--- config.mk ---
export PLATFORM = ihp-sg13g2
export DESIGN_NAME = harris_cim_sched
export DESIGN_NICKNAME = d
export VERILOG_FILES = /design/src/rtl/harris_cim_pkg.sv /design/src/rtl/harris_cim_mac.sv /design/src/rtl/harris_cim_sched.sv
export SDC_FILE = /design/constraint.sdc
export NUM_CORES = 1
export LEC_CHECK = 0
export CORE_MARGIN = 20
export CORE_UTILIZATION = 57
export CTS_CLUSTER_SIZE = 8
export DETAILED_ROUTE_END_ITERATION = 16
export DONT_BUFFER_PORTS = 1
export GPL_ROUTABILITY_DRIVEN = 0
export PLACE_DENSITY = 0.73
export SLEW_MARGIN = 30
export SYNTH_ARGS = -nofsm -noshare
export SYNTH_HDL_FRONTEND = slang
export SYNTH_SLANG_ARGS = --single-unit
--- constraint.sdc ---
create_clock -name clk -period 12 [get_ports clk]
set_clock_uncertainty 0.1 [all_clocks]
set_input_delay 2.4 -clock clk [delete_from_list [all_inputs] [get_ports clk]]
set_output_delay 2.4 -clock clk [all_outputs]
set_load 0.1 [all_outputs]
--- src/rtl/harris_cim_pkg.sv ---
// Shared types and constants for the Harris cim sequencer.
// Used by harris_cim_sched and harris_cim_mac.
package harris_cim_pkg;

   localparam int CIM_IN_SHIFT = 6;
   localparam int CIM_SS_SHIFT = 4;

   typedef enum logic [2:0] {
      IDLE,
      AB,
      CC,
      SS,
      DONE
   } cim_state_t;

   typedef enum logic [1:0] {
      STEP_NONE,
      STEP_AB,
      STEP_CC,
      STEP_SS
   } cim_step_t;

endpackage

--- src/rtl/harris_cim_mac.sv ---
// Single shared multiplier with operand mux and accumulate/subtract.
// The step select picks operands and the accumulator update.
module harris_cim_mac
   import harris_cim_pkg::*;
#(
   parameter int W = 16
) (
   input  logic         clk,
   input  logic         rst_n,
   input  cim_step_t    step_i,
   input  logic [W-1:0] a_i,
   input  logic [W-1:0] b_i,
   input  logic [W-1:0] c_i,
   input  logic [W-1:0] s_i,
   output logic [W-1:0] acc_d_o
);

   logic [W-1:0] op_x;
   logic [W-1:0] op_y;
   logic [W-1:0] prod;
   logic [W-1:0] ss_term;
   logic [W-1:0] acc_q;
   logic [W-1:0] acc_d;

   // Operand mux feeding the one multiplier
   always_comb begin
      op_x = a_i;
      op_y = b_i;
      case (step_i)
         STEP_CC: begin
            op_x = c_i;
            op_y = c_i;
         end
         STEP_SS: begin
            op_x = s_i;
            op_y = s_i;
         end
         default: begin
            op_x = a_i;
            op_y = b_i;
         end
      endcase
   end

   assign prod    = op_x * op_y;
   assign ss_term = $signed(prod) >>> CIM_SS_SHIFT;

   // Accumulator next value for the current step
   always_comb begin
      acc_d = acc_q;
      case (step_i)
         STEP_AB: acc_d = prod;
         STEP_CC: acc_d = acc_q - prod;
         STEP_SS: acc_d = acc_q - ss_term;
         default: acc_d = acc_q;
      endcase
   end

   // Accumulator register
   always_ff @(posedge clk) begin
      if (!rst_n) acc_q <= '0;
      else        acc_q <= acc_d;
   end

   assign acc_d_o = acc_d;

endmodule

--- src/rtl/harris_cim_sched.sv ---
// Harris cim sequencer: FSM, handshake and operand registers.
// Optional threshold output enabled by HARRIS_CIM_THRESH_EN.
module harris_cim_sched
   import harris_cim_pkg::*;
#(
   parameter int W = 16
) (
   input  logic         clk,
   input  logic         rst_n,
   input  logic         in_valid,
   output logic         in_ready,
   input  logic [W-1:0] in_lgxx,
   input  logic [W-1:0] in_lgxy,
   input  logic [W-1:0] in_lgyy,
   output logic         out_valid,
   input  logic         out_ready,
   output logic [W-1:0] out_cim,
   output logic         busy
`ifdef HARRIS_CIM_THRESH_EN
   ,
   input  logic [W-1:0] thresh,
   output logic         out_corner
`endif
);

   cim_state_t   state_q;
   logic         vld_q;
   logic [W-1:0] cim_q;
   logic [W-1:0] a_q, b_q, c_q, s_q;
   logic [W-1:0] a_d, b_d, c_d, s_d;
   logic [W-1:0] acc_d;
   logic         accept;
   cim_step_t    step;

   assign in_ready = (state_q == IDLE) ||
                     (state_q == DONE && out_ready);
   assign accept   = in_valid && in_ready;
   assign busy     = (state_q != IDLE);

   assign a_d = $signed(in_lgxx) >>> CIM_IN_SHIFT;
   assign b_d = $signed(in_lgyy) >>> CIM_IN_SHIFT;
   assign c_d = $signed(in_lgxy) >>> CIM_IN_SHIFT;
   assign s_d = a_d + b_d;

   // Multiplier step follows the FSM state
   always_comb begin
      step = STEP_NONE;
      case (state_q)
         AB:      step = STEP_AB;
         CC:      step = STEP_CC;
         SS:      step = STEP_SS;
         default: step = STEP_NONE;
      endcase
   end

   harris_cim_mac #(.W(W)) u_mac (
      .clk     (clk),
      .rst_n   (rst_n),
      .step_i  (step),
      .a_i     (a_q),
      .b_i     (b_q),
      .c_i     (c_q),
      .s_i     (s_q),
      .acc_d_o (acc_d)
   );

`ifdef HARRIS_CIM_THRESH_EN
   logic corner_q;

   // Corner flag captured alongside the final result
   always_ff @(posedge clk) begin
      if (!rst_n)
         corner_q <= 1'b0;
      else if (state_q == SS)
         corner_q <= $signed(acc_d) > $signed(thresh);
   end

   assign out_corner = corner_q;
`endif

   // Sequencer FSM with registered result outputs
   always_ff @(posedge clk) begin
      if (!rst_n) begin
         state_q <= IDLE;
         vld_q   <= 1'b0;
         cim_q   <= '0;
         a_q     <= '0;
         b_q     <= '0;
         c_q     <= '0;
         s_q     <= '0;
      end else begin
         if (accept) begin
            a_q <= a_d;
            b_q <= b_d;
            c_q <= c_d;
            s_q <= s_d;
         end
         case (state_q)
            IDLE: if (accept) state_q <= AB;
            AB:   state_q <= CC;
            CC:   state_q <= SS;
            SS: begin
               state_q <= DONE;
               vld_q   <= 1'b1;
               cim_q   <= acc_d;
            end
            DONE: begin
               if (out_ready) begin
                  vld_q   <= 1'b0;
                  state_q <= in_valid ? AB : IDLE;
               end
            end
            default: begin
               state_q <= IDLE;
               vld_q   <= 1'b0;
            end
         endcase
      end
   end

   assign out_valid = vld_q;
   assign out_cim   = cim_q;

endmodule

==> metrics, run 1 <==
status=complete, but fails checks; failing checks=fanout limit; leak pwr=0.926 uW; most numerous cell in the Yosys netlist=nand2_1; Setup Buffers After CTS=0; CP max stage cell=nor2b_1; synthesized flop and latch total=77; die area=0.0508 mm2; Layout Utilization=59.2%; register area share after synthesis=19.2%; drt pass-1 iters=5; max-fanout violation count=1; Post-CTS Resized=0; ANT nets after route=0; final hold vios=0; post-DP HPWL=30,800 um; Synth Flop Type=dfrbpq_1; Rel. slew slack=64.2%; Design Area, Final=0.0199 mm2; tap cell count=0; Seq pwr share=35.8%; first-pass GRT wire length=61,200 um; crit share post-route=55.4%; Vias=10,400; kind of critical path=reg -> reg; post-synthesis cell type with the largest combined area=dfrbpq_1; diodes inserted=0; initial antenna violation count=0; Critical path origin=state_q[1]; cells on worst reg2reg path=30; HP Start=a_q[1]; DRC=0; Max Cap Viol=0; Hold Path Depth=2; die height=225 um; worst vdd ir=1270 uV; Switching Fraction=32.8%; clock network power share=25.6%; CTS max path bufs=2; filler cell count=1,983; Combinational Power Share=38.6%; crit path max fanout=8; final cell count without fillers=1,662; Hold Buf Count CTS=0; area grow syn2layout=1.46%; Hold Crit Class=reg -> reg; Ports=71; Tmin final=6650 ps; fmax=0.150 GHz; share of cells above drive strength 1=1.56%; Post-synth top cells=297 x nand2_1, 180 x xnor2_1, 150 x a21oi_1, 150 x nor2_1, 128 x buf_1; Netlist cell types=36; Port Buffers=0; area of the multi-input gates=0.0140 mm2; clock-pin slew on the worst setup and hold paths=30 ps; Cells after DPL=1,642; CP startpoint kind=flip-flop; r2r startpoint=state_q[1]; worst path arrival time=6720 ps; Clock Latency Late Sink=300 ps; total CTS buffers=17; nets=1,713; initial drt markers=500; Sink Count=77; Setup-failing EPs final=0; Tot Pwr=1120 uW; CTS tree=built; Mapped Area=0.0196 mm2; area post-placement=0.0191 mm2; vias in the first global route=10,200; Synth area leaders=dfrbpq_1 19%, xnor2_1 13%, nand2_1 11%; CTS H-Tree Depth=4; Synth Warn #=1; cell row count=48; GR Util All Layers=9.84%; Initial Utilization=58.3%; total negative slack=0 ps; pin count of the biggest net entering global routing=17; P per Cell Area=56.2 mW/mm2; syn avg cell area=11.8 um2; chip width=225 um; worst hold endpoint=a_q[1]; CP peak stage delay=410 ps; drt wl/cell=22.7 um; Max Slew Vio Count=0; R2R Setup Slk=5350 ps; area fraction of the dominant cell type after synthesis=19.2%; register area=0.00377 mm2; Req. time, crit path=12,070 ps; critical path capture point type=flip-flop; Least-Margin Pin Slew=899 ps; final wirelength=37,800 um; RSZ-0062 raised after global routing=no; Worst R2R End=u_mac.acc_q[15]; Core Area=0.0336 mm2; switching power=368 uW; cell count after synthesis=1,662; Vias/cell=6.28; Int Pwr=751 uW; grt total ovfl=0; CTS root buf=buf_8
power by group through the flow:
| stage | logic, uW | registers [uW] | clock network (uW) |
|---|---|---|---|
| floorplan | 368 | 397 | 0 |
| global placement | 415 | 403 | 0 |
| detailed placement | 423 | 404 | 0 |
| CTS | 428 | 401 | 289 |
| global route | 477 | 403 | 299 |
| finish | 432 | 401 | 286 |
layout by cell type, fill, tap and decap left out, drive strengths merged, types with 25 or more instances in the layout:
| cell | Yosys | layout |
|---|---|---|
| dfrbpq | 77 | 77 |
| a21o | 36 | 36 |
| nor2 | 151 | 151 |
| tiehi | 1 | 77 |
| buf | 179 | 100 |
| a21oi | 153 | 153 |
| xnor2 | 180 | 180 |
| nand3 | 43 | 43 |
| inv | 42 | 45 |
| xor2 | 58 | 58 |
| nand4 | 25 | 25 |
| nand2 | 299 | 299 |
| and2 | 57 | 57 |
| a221oi | 28 | 28 |
| nor3 | 34 | 34 |
| a22oi | 35 | 35 |
| mux2 | 57 | 57 |
| o21ai | 108 | 108 |
per-stage QoR:
step / hold WS (ps) / setup WS (ps)
floorplan: 173 / 6430
detailed placement: 192 / 5470
global placement: 184 / 5600
global route: 215 / 4750
CTS: 200 / 5400
finish: 196 / 5350
sequential cells by signal, summed over array words and instances, names as in the netlist:
signal / flops
a_q: 10
s_q: 11
out_valid: 1
c_q: 10
out_cim: 16
u_mac.acc_q: 16
state_q: 3
b_q: 10
cell type report:
class / instances / share of cell area (%)
clock inverters: 3 / 0.0821
flip-flops and latches: 77 / 19.0
inverters: 42 / 1.15
multi-input cells: 1363 / 70.2
clock buffers: 17 / 3.77
tie cells: 77 / 2.81
repair buffers: 83 / 3.03
worst max-delay path: cells and delay by family, from the launching register on:
family	cells	cell delay, ps
flip-flops	1	250
buffers and inverters	2	410
multiplexers	4	980
AO/OA/AOI/OAI	13	2100
AND/OR/NAND/NOR	5	1060
XOR/XNOR	6	1600
cells by family (layout without fill, tap and decap cells):
kind of cell,count (synthesis),count (layout),synth area share [%]
flip-flops,77,77,19.2
other,1,77,0.0370
AND/OR/NAND/NOR,708,708,29.8
AO/OA/AOI/OAI,360,360,18.5
XOR/XNOR,238,238,17.6
multiplexers,57,57,5.28
buffers and inverters,221,145,9.49
how the worst max path moves through the flow:
stage                           end  slack, ps  cells after the start
floorplan                  in_ready       6430                      2
global placement    u_mac.acc_q[15]       5600                     31
detailed placement  u_mac.acc_q[15]       5470                     31
CTS                 u_mac.acc_q[15]       5400                     31
global route        u_mac.acc_q[15]       4750                     31
finish              u_mac.acc_q[15]       5350                     30
per-layer routing:
| layer | global-route usage [%] | wire length [um] | part of all wire (%) |
|---|---|---|---|
| Metal2 | 24.8 | 20200 | 53 |
| Metal3 | 15.5 | 16400 | 43 |
| Metal4 | 0.0775 | 1210 | 3.2 |
| Metal5 | 0 | 3 | 0.0079 |
Note: power is estimated with default switching activity, not from simulation.
==> run 2, diff against run 1 <==
PLACE_DENSITY = 0.76   (was 0.73)
clock period = 5.45 ns   (was 12 ns; I/O delays follow)
==> run 2 against run 1 <==
  * The flow still finishes with violations (fanout limit)
  * Hold slack better by 2.8 ps
  * Combinational power up 130%
  * Die area unchanged
  * Worst setup slack worse by 5100 ps
  * Sequential power up 120%
  * Sequential cell count unchanged
  * Total power up 130%
  * Cell count up 6.1%
  * Cell area up 4.3%
  * Via count up 5.4%
  * Critical path depth up 4
  * Sequential share of layout area down 0.78 points
  * Largest cell class unchanged
  * Highest routed layer unchanged
==> metrics, run 2 (same netlist as run 1, synthesis figures left out) <==
worst path arrival time=5260 ps (-1460 ps); die area=0.0508 mm2 (unchanged); ANT nets after route=0 (unchanged); share of cells above drive strength 1=3.23% (+1.7 points); Port Buffers=0 (unchanged); Hold WS=199 ps (+2.78 ps); Sink Count=77 (unchanged); final wirelength=39,400 um (+4.3%); tap cell count=0 (unchanged); crit-path leading delay family=compound AO/OA/AOI/OAI gates; pin count of the biggest net entering global routing=17 (unchanged); CTS H-Tree Depth=4 (unchanged); GR Util All Layers=10.0% (+0.19 points); kind of critical path=reg -> reg; Tot Pwr=2520 uW (+130%); DRC=0 (unchanged); Vias=11,000 (+5.4%); switching power=825 uW (+120%); die height=225 um (unchanged); Rel. slew slack=63.8% (-0.31 points); Combinational Power Share=39.9% (+1.3 points); Max Cap Viol=0 (unchanged); grt total ovfl=0 (unchanged); max-fanout violation count=1 (unchanged); P per Cell Area=121 mW/mm2 (+120%); CP max stage cell=and4_1; Initial Utilization=58.3% (unchanged); most frequent cells in the layout=297 x nand2_1, 180 x xnor2_1, 167 x buf_1, 149 x nor2_1, 147 x a21oi_1; worst path buffer plus inverter count=6 (+4); vias in the first global route=10,300 (+0.42%); post-DP HPWL=32,000 um (+4.0%); drt wl/cell=22.3 um (-1.7%); CP startpoint kind=flip-flop; Setup-failing EPs final=0 (unchanged); status=complete, but fails checks; crit share post-route=95.1% (+40 points); Vias/cell=6.24 (-0.65%); nets=1,815 (+6.0%); CTS root buf=buf_8; initial antenna violation count=0 (unchanged); Int Pwr=1700 uW (+130%); CP peak stage delay=250 ps (-160 ps); failing checks=fanout limit; cell row count=48 (unchanged); area post-placement=0.0196 mm2 (+2.6%); Hold Crit Class=reg -> reg; Max Slew Vio Count=0 (unchanged); clock-pin slew on the worst setup and hold paths=30 ps (about the same); commonest non-fill, non-tap cell in the layout=nand2_1; diodes inserted=0 (unchanged); chip width=225 um (unchanged); crit path max fanout=8 (unchanged); filler cell count=1,918 (-3.3%); Req. time, crit path=5520 ps (-6550 ps); drt pass-1 iters=4 (-1); CTS max path bufs=2 (unchanged); total CTS buffers=17 (unchanged); fmax=0.193 GHz (+28%); critical path capture point type=flip-flop; Seq pwr share=35.0% (-0.8 points); Tmin final=5190 ps (-1460 ps); CTS tree=built; Core Area=0.0336 mm2 (unchanged); Design Area, Final=0.0208 mm2 (+4.3%); Setup WS pre-CTS=-192 ps (-5660 ps); leak pwr=0.882 uW (-4.8%); Switching Fraction=32.7% (-0.12 points); Ports=71 (unchanged); clock network power share=25.1% (-0.5 points); Least-Margin Pin Slew=907 ps (+7.87 ps); area grow syn2layout=5.87%; worst vdd ir=1670 uV (+32%); final hold vios=0 (unchanged); Hold Buf Count CTS=0 (unchanged); Setup WS post-layout=265 ps (-5090 ps); Clock Latency Late Sink=300 ps (about the same); first-pass GRT wire length=62,600 um (+2.2%); initial drt markers=558 (+12%)
==> run 2: per-layer routing <==
layer / routed length, um / track usage [%] / up-vias
Metal4: 1530 / 0.0861 / 4
Metal1: - / - / 5705
Metal3: 16600 / 15.1 / 313
Metal2: 21300 / 26.1 / 4979
Metal5: 7 / 0 / -
==> run 2: path summary, 6_finish.rpt <==
| kind | from | to | slack (ps) | cells after the start |
|---|---|---|---|---|
| max reg2reg | state_q[2] | u_mac.acc_q[15] | 260 | 34 |
| max | state_q[2] | u_mac.acc_q[15] | 260 | 34 |
| min reg2reg | a_q[8] | a_q[8] | 200 | 2 |
| min | a_q[8] | a_q[8] | 200 | 2 |
==> run 2: power by group through the flow <==
stage | Clock, uW | Combinational [uW] | Sequential, uW
floorplan | 0 | 810 | 875
global placement | 0 | 934 | 887
detailed placement | 0 | 954 | 889
CTS | 640 | 966 | 883
global route | 661 | 1110 | 887
finish | 633 | 1010 | 883
==> run 2: worst reg2reg max path: cells and delay by family, from the launching register on <==
| family | cells | stage delay (ps) |
|---|---|---|
| AO/OA/AOI/OAI | 15 | 1860 |
| AND/OR/NAND/NOR | 8 | 1220 |
| buffers and inverters | 6 | 790 |
| multiplexers | 4 | 740 |
| flip-flops | 1 | 210 |
| XOR/XNOR | 1 | 150 |
==> run 2: final cells by class <==
cell class                      instances  area (um2)  share of cell area (%)
Multi-Input combinational cell       1363       14000                    67.6
Sequential cell                        77        3770                    18.2
Timing Repair Buffer                  185        1400                    6.75
Clock buffer                           17         749                    3.61
Tie cell                               77         559                    2.69
Inverter                               42         229                    1.10
Clock inverter                          3        16.3                  0.0786
==> run 2: per-stage QoR <==
stage	instances	utilization, %	setup TNS, ps
floorplan	1738	-	0
global placement	1707	58.4	-45.4
detailed placement	1707	58.4	-456
CTS	1732	60.9	0
global route	1764	61.8	-182
finish	1764	61.8	0
==> run 2: repair_timing <==
action	CTS	global route
resized for setup	1	13
pin swaps	3	22
setup endpoints to repair	7	8
setup buffers	5	32
